File: src/rtl/ahb_pkg.sv
// Shared AHB types and constants for the SPLIT controller.
package ahb_pkg;

  localparam int unsigned MAX_MASTERS = 16;

  typedef enum logic [1:0] {
    TransIdle   = 2'b00,
    TransBusy   = 2'b01,
    TransNonseq = 2'b10,
    TransSeq    = 2'b11
  } htrans_t;

  typedef logic [1:0] hresp_t;

  localparam hresp_t RespOkay  = 2'b00;
  localparam hresp_t RespError = 2'b01;
  localparam hresp_t RespRetry = 2'b10;
  localparam hresp_t RespSplit = 2'b11;

  typedef enum logic [1:0] {
    StIdle,
    StSplit1,
    StSplit2,
    StWaitLock
  } split_state_t;

  // Index width for a set of n masters; never zero so a single master still has a pointer.
  function automatic int unsigned ptr_width(input int unsigned n);
    return (n > 1) ? $clog2(n) : 1;
  endfunction

endpackage

File: src/rtl/rr_pick.sv
// Combinational round-robin picker: first set request at or after ptr_i, wrapping at N-1 -> 0.
module rr_pick #(
  parameter int unsigned N    = 16,
  parameter int unsigned PtrW = ahb_pkg::ptr_width(N)
) (
  input  logic [N-1:0]    req_i,
  input  logic [PtrW-1:0] ptr_i,
  output logic            valid_o,
  output logic [N-1:0]    gnt_o,
  output logic [PtrW-1:0] idx_o
);

  localparam int unsigned SumW = PtrW + 1;

  logic [SumW-1:0] sum;
  logic [PtrW-1:0] k;

  // Scan from the pointer; the extra sum bit lets the wrap work for non-power-of-two N.
  always_comb begin
    valid_o = 1'b0;
    gnt_o   = '0;
    idx_o   = '0;
    sum     = '0;
    k       = '0;
    for (int unsigned i = 0; i < N; i++) begin
      sum = {1'b0, ptr_i} + SumW'(i);
      if (sum >= SumW'(N)) begin
        sum = sum - SumW'(N);
      end
      k = sum[PtrW-1:0];
      if (!valid_o && req_i[k]) begin
        valid_o  = 1'b1;
        gnt_o[k] = 1'b1;
        idx_o    = k;
      end
    end
  end

endmodule

File: src/rtl/ahb_split_ctrl.sv
// Slave-side SPLIT controller guarding a shared, non-reentrant resource.
module ahb_split_ctrl
  import ahb_pkg::*;
#(
  parameter int unsigned NUM_MASTERS = 16,
  parameter int unsigned MID_W       = 4
) (
  input  logic                   HCLK,
  input  logic                   HRESET,
  input  logic                   HSEL,
  input  logic [1:0]             HTRANS,
  input  logic                   HREADY,
  input  logic [MID_W-1:0]       HMASTER,
  input  logic                   HMASTLOCK,
  input  logic                   res_busy,
  output logic                   HREADYOUT,
  output logic [1:0]             HRESP,
  output logic [NUM_MASTERS-1:0] HSPLITx,
  output logic                   xfer_accept,
  output logic [NUM_MASTERS-1:0] split_pending
);

  localparam int unsigned PtrW = ptr_width(NUM_MASTERS);

  split_state_t           state_q, state_d;
  logic [NUM_MASTERS-1:0] pending_q, pending_d;
  logic [NUM_MASTERS-1:0] hsplit_q, hsplit_d;
  logic [PtrW-1:0]        ptr_q, ptr_d;

  logic                   pick_valid;
  logic [NUM_MASTERS-1:0] pick_gnt;
  logic [PtrW-1:0]        pick_idx;

  htrans_t                trans;
  logic                   av;
  logic                   record_split;

  assign trans = htrans_t'(HTRANS);
  assign av    = HSEL && HREADY && (trans == TransNonseq || trans == TransSeq);

  rr_pick #(
    .N    (NUM_MASTERS),
    .PtrW (PtrW)
  ) u_rr_pick (
    .req_i   (pending_q),
    .ptr_i   (ptr_q),
    .valid_o (pick_valid),
    .gnt_o   (pick_gnt),
    .idx_o   (pick_idx)
  );

  // Response FSM: next state plus state-decoded HREADYOUT/HRESP and the accept pulse.
  always_comb begin
    state_d      = state_q;
    HREADYOUT    = 1'b1;
    HRESP        = RespOkay;
    xfer_accept  = 1'b0;
    record_split = 1'b0;
    unique case (state_q)
      StIdle: begin
        if (av) begin
          if (!res_busy) begin
            xfer_accept = 1'b1;
          end else if (!HMASTLOCK) begin
            record_split = 1'b1;
            state_d      = StSplit1;
          end else begin
            state_d = StWaitLock;
          end
        end
      end
      StSplit1: begin
        HREADYOUT = 1'b0;
        HRESP     = RespSplit;
        state_d   = StSplit2;
      end
      StSplit2: begin
        // The master must cancel whatever it presents here, so av is ignored.
        HRESP   = RespSplit;
        state_d = StIdle;
      end
      StWaitLock: begin
        HREADYOUT = 1'b0;
        if (!res_busy) begin
          xfer_accept = 1'b1;
          state_d     = StIdle;
        end
      end
      default: state_d = StIdle;
    endcase
  end

  // Pending mask, registered release pulse and round-robin pointer.
  always_comb begin
    pending_d = pending_q;
    hsplit_d  = '0;
    ptr_d     = ptr_q;
    if (record_split) begin
      // Out-of-range master IDs match no bit and are simply not recorded.
      for (int unsigned i = 0; i < NUM_MASTERS; i++) begin
        if (32'(HMASTER) == i) begin
          pending_d[i] = 1'b1;
        end
      end
    end
    // Recording needs res_busy=1 and releasing needs res_busy=0, so they never overlap.
    if (!res_busy && pick_valid) begin
      hsplit_d  = pick_gnt;
      pending_d = pending_q & ~pick_gnt;
      ptr_d     = (pick_idx == PtrW'(NUM_MASTERS - 1)) ? '0 : pick_idx + 1'b1;
    end
  end

  // State registers with synchronous reset.
  always_ff @(posedge HCLK) begin
    if (HRESET) begin
      state_q   <= StIdle;
      pending_q <= '0;
      hsplit_q  <= '0;
      ptr_q     <= '0;
    end else begin
      state_q   <= state_d;
      pending_q <= pending_d;
      hsplit_q  <= hsplit_d;
      ptr_q     <= ptr_d;
    end
  end

  assign HSPLITx       = hsplit_q;
  assign split_pending = pending_q;

endmodule

File: config.mk
export PLATFORM = asap7
export DESIGN_NAME = ahb_split_ctrl
export DESIGN_NICKNAME = d
export VERILOG_FILES = /design/src/rtl/ahb_pkg.sv /design/src/rtl/rr_pick.sv /design/src/rtl/ahb_split_ctrl.sv
export SDC_FILE = /design/constraint.sdc
export NUM_CORES = 1
export LEC_CHECK = 0
export ABC_AREA = 1
export BUFFER_PORTS_ARGS = -buffer_cell BUFx2_ASAP7_75t_R
export CELL_PAD_IN_SITES_DETAIL_PLACEMENT = 0
export CELL_PAD_IN_SITES_GLOBAL_PLACEMENT = 1
export CORE_UTILIZATION = 50
export CORNER = BC
export DETAILED_ROUTE_END_ITERATION = 10
export GPL_ROUTABILITY_DRIVEN = 0
export PLACE_DENSITY_LB_ADDON = 0.1
export SKIP_CTS_REPAIR_TIMING = 1
export SYNTH_ARGS = -nofsm -noshare
export SYNTH_HDL_FRONTEND = slang
export SYNTH_SLANG_ARGS = --single-unit
File: constraint.sdc
# times in ps, capacitances in fF
create_clock -name HCLK -period 1170 [get_ports HCLK]
set_input_delay 175.5 -clock HCLK [delete_from_list [all_inputs] [get_ports HCLK]]
set_output_delay 175.5 -clock HCLK [all_outputs]
set_load 10 [all_outputs]
==> results.sh, run 1 <==
export IMPL_critPathLaunchType="flip-flop"
export IMPL_synthTopCellsByArea="NAND2x1 18%, NOR2x1 13%, DFFHQNx1 11%, AOI21x1 6.8%, NAND3x1 6.1%"
export IMPL_cts_root_buffer="BUFx4"
export IMPL_synth_largest_area_cell="NAND2x1"
export IMPL_dpl_worst_slack_ps=511.8
export IMPL_final_nets=980
export IMPL_synth_commonest_cells="215 x NAND2x1, 153 x NOR2x1, 99 x INVx1"
export IMPL_synth_compound_area_share_pct=23.30
export IMPL_path_clk_slew_ps=18
export IMPL_initial_core_util_pct=51.13
export IMPL_synth_simple_gate_area_share_pct=54.33
export IMPL_syn_area_um2=101.9
export IMPL_nFillCells=1223
export IMPL_slew_headroom_pct=45.26
export IMPL_viasPerCell=7.638
export IMPL_rsz0062_at_grt="false"
export IMPL_synth_cell_types=38
export IMPL_synth_seq_cells=38
export IMPL_synth_comb_area_leader="simple AND/OR/NAND/NOR gates"
export IMPL_yosysSeqAreaShare_pct=10.87
export IMPL_drive_above_1_share_pct=15.17
export IMPL_route_vias_total=8196
export IMPL_p_per_area_nw_per_um2=8549
export IMPL_ir_drop_mv=2.229
export IMPL_tritoncts="done"
export IMPL_syn_to_final_growth_pct=2.188
export IMPL_drt_iter0_drc=157
export IMPL_worst_pin_slew_ps=175.2
export IMPL_crit_fanout=23
export IMPL_rows=52
export IMPL_num_io_pins=48
export IMPL_synth_cells=970
export IMPL_post_route_drc_count=0
export IMPL_antenna_left=0
export IMPL_setup_violations_final=0
export IMPL_p_total_mw=0.8906
export IMPL_finClkSkew_ps=2.373
export IMPL_dr_pass1_iters=4
export IMPL_layout_setup_ws_ps=501.0
export IMPL_drv_cap=0
export IMPL_hold_path_class="flip-flop to flip-flop"
export IMPL_clockBufferDepth=2
export IMPL_max_freq_mhz=1495
export IMPL_ys_flop_type="DFFHQNx1"
export IMPL_async_reset_ff_share_pct=0
export IMPL_io_buffer_count=46
export IMPL_cp_end_kind="flip-flop"
export IMPL_fin_setup_tns_ps=0
export IMPL_slew_viol_final=0
export IMPL_synthAdderAreaFrac_pct=0
export IMPL_die_area_um2=265.0
export IMPL_grt_pass1_wl_mm=4.106
export IMPL_crit_type="flip-flop to flip-flop"
export IMPL_coreArea_um2=199.4
export IMPL_clkLatencyLatePin_ps=42
export IMPL_yosys_warnings=1
export IMPL_power_leakage_nw=67.58
export IMPL_wl_per_cell_um=2.541
export IMPL_grt_pass1_vias=7220
export IMPL_grt_start_max_net_pins=47
export IMPL_holdWs_ps=55.67
export IMPL_layout_min_cycle_time_ps=669.0
export IMPL_yosysMostFrequentCell="NAND2x1"
export IMPL_grt_overflow=0
export IMPL_crit_required_ps=1205
export IMPL_synth_xor_area_share_pct=1.745
export IMPL_track_usage_pct=12.35
export IMPL_die_w_um=16.28
export IMPL_htree_num_levels=2
export IMPL_die_height_um=16.28
export IMPL_clkSinkCount=38
export IMPL_dp_hpwl_mm=2.078
export IMPL_avgSynthCellArea_um2=0.1051
export IMPL_syn_nets=982
export IMPL_status="finished, final reports clean"
export IMPL_post_route_period_util_pct=57.18
export IMPL_arrival_ps=704
export IMPL_yosysTopAreaCellShare_pct=18.45
export IMPL_diodes=0
export IMPL_finalHoldViolations=0
export IMPL_drt_total_wl_mm=2.727
export IMPL_cts_inserted_buffers=5
flip-flops by register name (all words and copies together), names as in the netlist:
name	flops
HSPLITx	16
ptr_q	4
split_pending	16
state_q	2
final timing paths:
| path | startpoint | to | slack [ps] | cells past startpoint |
|---|---|---|---|---|
| hold / removal | state_q[1] | state_q[1] | 56 | 2 |
| setup / recovery | ptr_q[2] | HSPLITx[7] | 501 | 18 |
| hold reg to reg | state_q[1] | state_q[1] | 56 | 2 |
| setup reg to reg | ptr_q[2] | HSPLITx[7] | 501 | 18 |
power by group:
group	total [mW]	switching [mW]	internal, mW
sequential	0.0685	0.00866	0.0598
combinational	0.791	0.554	0.237
clock	0.0306	0.0174	0.0132
area by class of cell:
type	count	area (µm²)	area share, %
Clock buffer	6	0.6269	0.6018
Clock inverter	2	0.1458	0.1400
Inverter	106	4.753	4.563
Multi-Input combinational cell	768	80.92	77.68
Sequential cell	38	11.08	10.64
Tap cell	104	3.033	2.911
Timing Repair Buffer	49	3.616	3.471
critical path, stage by stage (launching register included):
cell and delay (ps):
DFFHQNx1 102, INVx1 87, OAI21x1 20, AOI21x1 24, NOR2x1 59, NAND3x2 46
NOR3x2 27, NAND3x2 26, NOR3x2 31, NAND3x1 73, INVx1 45, NAND2x1 20
NAND3x1 10, NOR2x1 10, NAND2x1 8, NOR2x1 11, NAND2x1 14, NOR2x1 15
AND2x2 16
layer usage:
layer  wire length, µm  track usage (%)  vias to the layer above
M4                 200            1.830                       47
M7                   0                0                        -
M1                   -                -                     3165
M3                1398            26.63                      437
M6                   0                0                        0
M5                  32            1.128                        0
M2                1096            29.40                     4547
layout by cell type (no fill, tap or decap), types with 2 or more instances in the layout:
cell type	count
OR3x1	5
AO21x1	46
INVx1	99
OAI21x1	49
AND2x4	2
NAND2x1	215
AOI221x1	14
INVx2	6
AOI21x1	59
XOR2x2	8
AND2x2	42
AOI211x1	15
BUFx2	46
BUFx3	3
OR4x1	2
INVx3	3
OR5x1	13
DFFHQNx1	38
XNOR2x2	2
NAND3x1	39
NOR2x1	153
NOR3x1	5
OA21x2	11
NAND2x2	6
AO22x1	2
BUFx4	5
NAND3x2	5
AND4x1	19
NOR3x2	5
AND3x1	45
per-stage QoR:
stage                     area (µm²)  cells  util [%]
after global routing           104.2   1073     52.24
after global placement         103.4   1065     51.86
after detailed placement       103.4   1065     51.86
after floorplan                101.9    970         -
final                          104.2   1073     52.24
after CTS                      104.2   1073     52.24
kinds of logic (layout without fill, tap and decap cells):
family | count (synthesis) | in the layout
buf+inv | 164 | 163
flops | 38 | 38
compound gates | 198 | 198
simple gates | 559 | 559
xor+xnor | 11 | 11
Power figures use the tool's default switching activity.
==> inputs of run 2 (changes only) <==
--- a/config.mk
+++ b/config.mk
@@ -5,11 +5,11 @@
 export SDC_FILE = /design/constraint.sdc
 export NUM_CORES = 1
 export LEC_CHECK = 0
-export ABC_AREA = 1
+export ABC_AREA = 0
 export BUFFER_PORTS_ARGS = -buffer_cell BUFx2_ASAP7_75t_R
 export CELL_PAD_IN_SITES_DETAIL_PLACEMENT = 0
 export CELL_PAD_IN_SITES_GLOBAL_PLACEMENT = 1
-export CORE_UTILIZATION = 50
+export CORE_UTILIZATION = 44
 export CORNER = BC
 export DETAILED_ROUTE_END_ITERATION = 10
 export GPL_ROUTABILITY_DRIVEN = 0
==> constraint.sdc (replaced) <==
# times in ps, capacitances in fF
create_clock -name HCLK -period 560 [get_ports HCLK]
set_input_delay 84 -clock HCLK [delete_from_list [all_inputs] [get_ports HCLK]]
set_output_delay 84 -clock HCLK [all_outputs]
set_load 10 [all_outputs]
==> run 2 against run 1 <==
Design area is 14% lower. Synthesized cell count is 21% lower. Clock power grew to 3.2 times the previous value. First-iteration DRC count is 59% higher. Flip-flop and latch count stayed put. Synthesized area is 16% lower. Register-to-register slack worse by 480 ps. Combinational power is 93% higher. Highest routed layer is now M7.
==> results.sh, run 2 <==
export IMPL_status="finished, final reports clean"
export IMPL_async_reset_ff_share_pct=0
export IMPL_synth_compound_area_share_pct=41.17
export IMPL_setup_violations_final=0
export IMPL_synth_seq_cells=38
export IMPL_grt_overflow=0
export IMPL_post_route_drc_count=0
export IMPL_path_clk_slew_ps=17
export IMPL_p_switching_mw=0.9754
export IMPL_synth_comb_area_leader="compound AO/OA/AOI/OAI gates"
export IMPL_synth_cell_types=46
export IMPL_drt_total_wl_mm=2.753
export IMPL_route_vias_total=8193
export IMPL_sw_frac_of_total_pct=54.81
export IMPL_crit_type="flip-flop to flip-flop"
export IMPL_nFillCells=1072
export IMPL_clkLatencyLatePin_ps=42
export IMPL_diodes=0
export IMPL_cts_inserted_buffers=5
export IMPL_drt_iter0_drc=249
export IMPL_coreArea_um2=191.8
export IMPL_wl_per_cell_um=3.179
export IMPL_avgSynthCellArea_um2=0.1126
export IMPL_syn_area_um2=85.99
export IMPL_rows=51
export IMPL_synth_commonest_cells="76 x OR3x1, 66 x OA211x2, 59 x NAND2x1"
export IMPL_final_nets=775
export IMPL_clkSinkCount=38
export IMPL_comb_power_share_pct=86.2
export IMPL_worst_pin_slew_ps=115.3
export IMPL_synth_simple_gate_area_share_pct=34.40
export IMPL_p_per_area_nw_per_um2=19910
export IMPL_final_cell_mix="76 x OR3x1, 66 x OA211x2, 59 x NAND2x1"
export IMPL_synthAdderAreaFrac_pct=0
export IMPL_yosysTopAreaCellShare_pct=12.89
export IMPL_fin_setup_tns_ps=0
export IMPL_dp_cells=858
export IMPL_utilization_pct=46.58
export IMPL_placed_area_um2=88.06
export IMPL_clockBufferDepth=2
export IMPL_syn_to_final_growth_pct=3.916
export IMPL_cts_root_buffer="BUFx4"
export IMPL_final_common_cell="OR3x1"
export IMPL_slew_viol_final=0
export IMPL_synth_xor_area_share_pct=2.425
export IMPL_final_area_um2=89.36
export IMPL_die_w_um=15.98
export IMPL_antenna_left=0
export IMPL_finalHoldViolations=0
export IMPL_grt_pass1_wl_mm=4.040
export IMPL_num_io_pins=48
export IMPL_drv_cap=0
export IMPL_critPathLaunchType="flip-flop"
export IMPL_die_area_um2=255.3
export IMPL_clkPwrFrac_pct=5.5
export IMPL_tritoncts="done"
export IMPL_drive_above_1_share_pct=40.58
export IMPL_regArea_um2=11.10
export IMPL_fin_cells=866
export IMPL_syn_nets=776
export IMPL_finClkSkew_ps=2.108
export IMPL_ys_flop_type="DFFHQNx1"
export IMPL_grt_start_max_net_pins=36
export IMPL_arrival_ps=582
export IMPL_layout_min_cycle_time_ps=541.1
export IMPL_synth_largest_area_cell="DFFHQNx1"
export IMPL_multi_input_area_um2=67.07
export IMPL_pwr_share_seq_pct=8.3
export IMPL_p_int_mw=0.8040
export IMPL_post_route_period_util_pct=96.63
export IMPL_grt_pass1_vias=7058
export IMPL_initial_core_util_pct=44.82
export IMPL_yosysMostFrequentCell="OR3x1"
export IMPL_io_buffer_count=46
export IMPL_hold_path_class="flip-flop to flip-flop"
export IMPL_viasPerCell=9.461
export IMPL_htree_num_levels=2
export IMPL_dp_hpwl_mm=2.067
export IMPL_die_height_um=15.98
export IMPL_yosysSeqAreaShare_pct=12.89
export IMPL_crit_required_ps=601
export IMPL_yosys_warnings=1
export IMPL_cp_end_kind="flip-flop"
export IMPL_slew_headroom_pct=63.98
export IMPL_ir_drop_mv=5.961
export IMPL_max_freq_mhz=1848
export IMPL_crit_fanout=35
export IMPL_power_leakage_nw=62.99
export IMPL_dr_pass1_iters=4
export IMPL_rsz0062_at_grt="false"
export IMPL_synth_cells=764
export IMPL_track_usage_pct=12.30
export IMPL_synthTopCellsByArea="DFFHQNx1 13%, OA211x2 9.0%, OR3x1 7.7%, NAND2x1 6.0%, OA222x2 5.5%"
-- run 2: cell types whose count changed in the layout (fill, tap and decap cells not counted), sizes merged, moves of 13 or more --
cell   change
OR2       +26
NOR2     -137
OR4       +23
OA211     +66
NAND3     -39
OR3       +72
NAND2    -162
OA21      +13
OA22      +21
OA222     +27
INV       -50
OAI21     -36
AOI21     -42
-- run 2: layout make-up --
type	count	share of cell area (%)
clock buffer	8	1.452
inverter	58	2.855
tap	102	3.328
multi-input combinational	603	75.05
sequential	38	12.42
timing repair buffer	57	4.895
-- run 2: final timing paths --
path                    startpoint  slack (ps)  depth (start not counted)          endpoint
setup / recovery          ptr_q[0]          19                         13          ptr_q[2]
hold / removal    split_pending[0]          47                          1  split_pending[0]
setup reg to reg          ptr_q[0]          19                         13          ptr_q[2]
hold reg to reg   split_pending[0]          47                          1  split_pending[0]
-- run 2: metal layers --
metal  track usage (%)  routed length, µm
M7             0.08818                  2
M2               29.57               1046
M3               25.19               1348
M4               2.903                317
M5               1.428                 37
M6             0.04895                  1
-- run 2: per-stage QoR --
| step | hold WS, ps | setup slack (ps) | total power, mW |
|---|---|---|---|
| 2_1_floorplan | 39.88 | 158.7 | 1.521 |
| 3_3_place_gp | 47.36 | 29.09 | 1.657 |
| 3_5_place_dp | 47.38 | 24.37 | 1.659 |
| 4_1_cts | 47.54 | 28.48 | 1.756 |
| 5_1_grt | 48.43 | 7.406 | 1.825 |
| 6_report | 46.97 | 18.89 | 1.779 |
-- run 2: power groups by stage --
stage / Sequential, mW / Clock (mW) / Combinational, mW
6_report: 0.147 / 0.0975 / 1.53
3_3_place_gp: 0.151 / 0 / 1.51
2_1_floorplan: 0.141 / 0 / 1.38
5_1_grt: 0.148 / 0.100 / 1.58
3_5_place_dp: 0.151 / 0 / 1.51
4_1_cts: 0.147 / 0.0975 / 1.51
-- run 2: cells by family after synthesis --
group / Yosys count
xor+xnor: 13
simple gates: 317
compound gates: 273
buf+inv: 123
flops: 38
-- run 2: worst max-delay path: stages (launching register included) --
cell,delay (ps)
DFFHQNx1,37
BUFx3,37
INVx1,63
OA211x2,62
OA33x2,35
AND3x1,16
OR5x1,61
OR2x6,42
OR5x1,37
INVx1,16
AOI21x1,37
AND2x2,44
AND3x1,17
AO221x1,21
==> inputs of run 3 (changes only) <==
--- a/config.mk
+++ b/config.mk
@@ -5,7 +5,7 @@
 export SDC_FILE = /design/constraint.sdc
 export NUM_CORES = 1
 export LEC_CHECK = 0
-export ABC_AREA = 0
+export ABC_AREA = 1
 export BUFFER_PORTS_ARGS = -buffer_cell BUFx2_ASAP7_75t_R
 export CELL_PAD_IN_SITES_DETAIL_PLACEMENT = 0
 export CELL_PAD_IN_SITES_GLOBAL_PLACEMENT = 1
@@ -13,7 +13,7 @@
 export CORNER = BC
 export DETAILED_ROUTE_END_ITERATION = 10
 export GPL_ROUTABILITY_DRIVEN = 0
-export PLACE_DENSITY_LB_ADDON = 0.1
+export PLACE_DENSITY = 0.83
 export SKIP_CTS_REPAIR_TIMING = 1
 export SYNTH_ARGS = -nofsm -noshare
 export SYNTH_HDL_FRONTEND = slang
==> run 3 against run 2 <==
Total power rose by 5.0%. Combinational power rose by 9%. Sequential power fell by 5%. Worst setup slack improved by 17 ps. Highest routed layer is now M5. Critical endpoint is now HSPLITx[7]. Utilization fell by 0.28 points. Fmax rose by 3.2%. Critical path depth rose by 7. Flip-flop and latch count did not move. Clock skew fell by 0.089 ps. Design area rose by 19%. Non-clock buffer count rose by 12. Cell count rose by 27%.
==> results.sh, run 3 (same netlist as run 1, synthesis figures left out) <==
export IMPL_worst_pin_slew_ps=116.8
export IMPL_holdWs_ps=54.80
export IMPL_grt_overflow=0
export IMPL_setup_violations_final=0
export IMPL_arrival_ps=565
export IMPL_p_int_mw=0.6672
export IMPL_sw_frac_of_total_pct=64.28
export IMPL_pwr_share_seq_pct=7.5
export IMPL_multi_input_area_um2=80.92
export IMPL_wl_m3_mm=1.296
export IMPL_final_common_cell="NAND2x1"
export IMPL_htree_num_levels=2
export IMPL_clkLatencyLatePin_ps=42
export IMPL_critPathLaunchType="flip-flop"
export IMPL_status="finished, final reports clean"
export IMPL_io_buffer_count=46
export IMPL_layout_min_cycle_time_ps=524.3
export IMPL_num_io_pins=48
export IMPL_crit_fanout=13
export IMPL_rows=56
export IMPL_m4_length_um=247
export IMPL_hold_path_class="input pin to flip-flop"
export IMPL_reg2reg_slack_ps=36
export IMPL_topRoutingLayerUsed="M5"
export IMPL_slew_viol_final=0
export IMPL_max_freq_mhz=1907
export IMPL_wl_m2_mm=1.040
export IMPL_hp_start="res_busy"
export IMPL_hold_path_end="state_q[0]"
export IMPL_slowest_stage="DFFHQNx1"
export IMPL_fin_cells=1101
export IMPL_final_nets=1000
export IMPL_cp_end_kind="flip-flop"
export IMPL_clockBufferDepth=2
export IMPL_dp_cells=1093
export IMPL_r2r_cells=20
export IMPL_dp_hpwl_mm=2.079
export IMPL_grt_pass1_wl_mm=3.977
export IMPL_slew_headroom_pct=63.50
export IMPL_diodes=0
export IMPL_cpPeakStageDelay_ps=60
export IMPL_crit_type="flip-flop to flip-flop"
export IMPL_clkPwrFrac_pct=3.4
export IMPL_finalHoldViolations=0
export IMPL_drt_total_wl_mm=2.614
export IMPL_p_per_area_nw_per_um2=17590
export IMPL_grt_start_max_net_pins=23
export IMPL_path_cells="BUFx3 > NOR2x2 > NAND2x2 > XOR2x2 > INVx1 > OAI21x1 > NAND2x1 > NAND3x2 > NOR3x2 > NAND3x2 > NOR3x2 > NAND3x2 > NOR3x2 > NAND2x2 > INVx2 > OAI21x1 > NAND3x1 > NAND3x1 > NOR2x1 > AND2x2"
export IMPL_path_clk_slew_ps=17
export IMPL_power_leakage_nw=69.65
export IMPL_cts_root_buffer="BUFx4"
export IMPL_die_area_um2=296.6
export IMPL_dr_pass1_iters=4
export IMPL_post_route_period_util_pct=93.62
export IMPL_critical_path_top_delay_family="simple AND/OR/NAND/NOR gates"
export IMPL_r2r_start="ptr_q[0]"
export IMPL_die_w_um=17.22
export IMPL_die_height_um=17.22
export IMPL_route_vias_total=8232
export IMPL_coreArea_um2=229.4
export IMPL_drv_cap=0
export IMPL_regArea_um2=11.08
export IMPL_finClkSkew_ps=2.020
export IMPL_final_cell_mix="215 x NAND2x1, 153 x NOR2x1, 99 x INVx1"
export IMPL_clkSinkCount=38
export IMPL_initial_core_util_pct=44.43
export IMPL_syn_to_final_growth_pct=4.191
export IMPL_fin_setup_tns_ps=0
export IMPL_cts_inserted_buffers=5
export IMPL_comb_power_share_pct=89.1
export IMPL_drt_iter0_drc=157
export IMPL_antenna_left=0
export IMPL_ir_drop_mv=5.098
export IMPL_min_path_cells=2
export IMPL_rsz0062_at_grt="false"
export IMPL_post_route_drc_count=0
export IMPL_timing_rr_end="HSPLITx[7]"
export IMPL_wl_per_cell_um=2.374
export IMPL_p_total_mw=1.868
export IMPL_drive_above_1_share_pct=16.89
export IMPL_track_usage_pct=10.42
export IMPL_tritoncts="done"
export IMPL_critPathBufInv=3
export IMPL_grt_pass1_vias=7180
export IMPL_viasPerCell=7.477
export IMPL_nFillCells=1327
export IMPL_p_switching_mw=1.201
export IMPL_crit_required_ps=601
[run 3: cell count changes in the layout (fill, tap and decap cells not counted), sizes merged, moves of 39 or more]
cell | previous run | this run
AOI21 | 17 | 59
INV | 58 | 108
NAND2 | 59 | 221
NAND3 | 5 | 44
NOR2 | 17 | 154
OA211 | 66 | 0
OR3 | 77 | 5
[run 3: how the worst max path moves through the flow]
stage                        start                to  slack, ps  cells past startpoint
after floorplan           ptr_q[0]        HSPLITx[0]        142                     20
after global placement    ptr_q[1]          ptr_q[3]         42                     21
after detailed placement  ptr_q[1]          ptr_q[3]         40                     21
after CTS                 ptr_q[1]        HSPLITx[7]         43                     20
after global routing      ptr_q[0]  split_pending[7]         13                     20
final                     ptr_q[0]        HSPLITx[7]         36                     20
[run 3: area by class of cell]
type | instances | area share (%)
clock buffer | 6 | 0.5903
timing repair buffer | 69 | 5.106
sequential | 38 | 10.43
multi-input combinational | 768 | 76.18
clock inverter | 2 | 0.1373
inverter | 106 | 4.475
tap | 112 | 3.075
[run 3: power groups by stage]
stage	Sequential (mW)	Combinational, mW	Clock, mW
after floorplan	0.135	1.51	0
after global placement	0.144	1.65	0
after detailed placement	0.144	1.65	0
after CTS	0.140	1.66	0.0633
after global routing	0.141	1.73	0.0661
final	0.140	1.67	0.0629
[run 3: metrics by stage]
step / worst slack (ps) / utilization [%] / instance area [µm²]
2_1_floorplan: 142.2 / - / 101.9
3_3_place_gp: 41.55 / 45.96 / 105.4
6_report: 35.73 / 46.30 / 106.2
3_5_place_dp: 39.95 / 45.96 / 105.4
5_1_grt: 12.86 / 46.30 / 106.2
4_1_cts: 43.04 / 46.30 / 106.2
[run 3: routing by layer]
metal / vias to the layer above / track usage [%]
M4: 38 / 1.987
M7: - / 0
M3: 456 / 21.34
M1: 3205 / -
M5: 0 / 1.096
M2: 4533 / 25.84
M6: 0 / 0
[run 3: worst reg2reg max path, delay by kind of cell (launching register included)]
kind / cells / stage delay, ps
simple gates: 14 / 314
buf+inv: 3 / 84
flops: 1 / 60
xor+xnor: 1 / 38
compound gates: 2 / 28
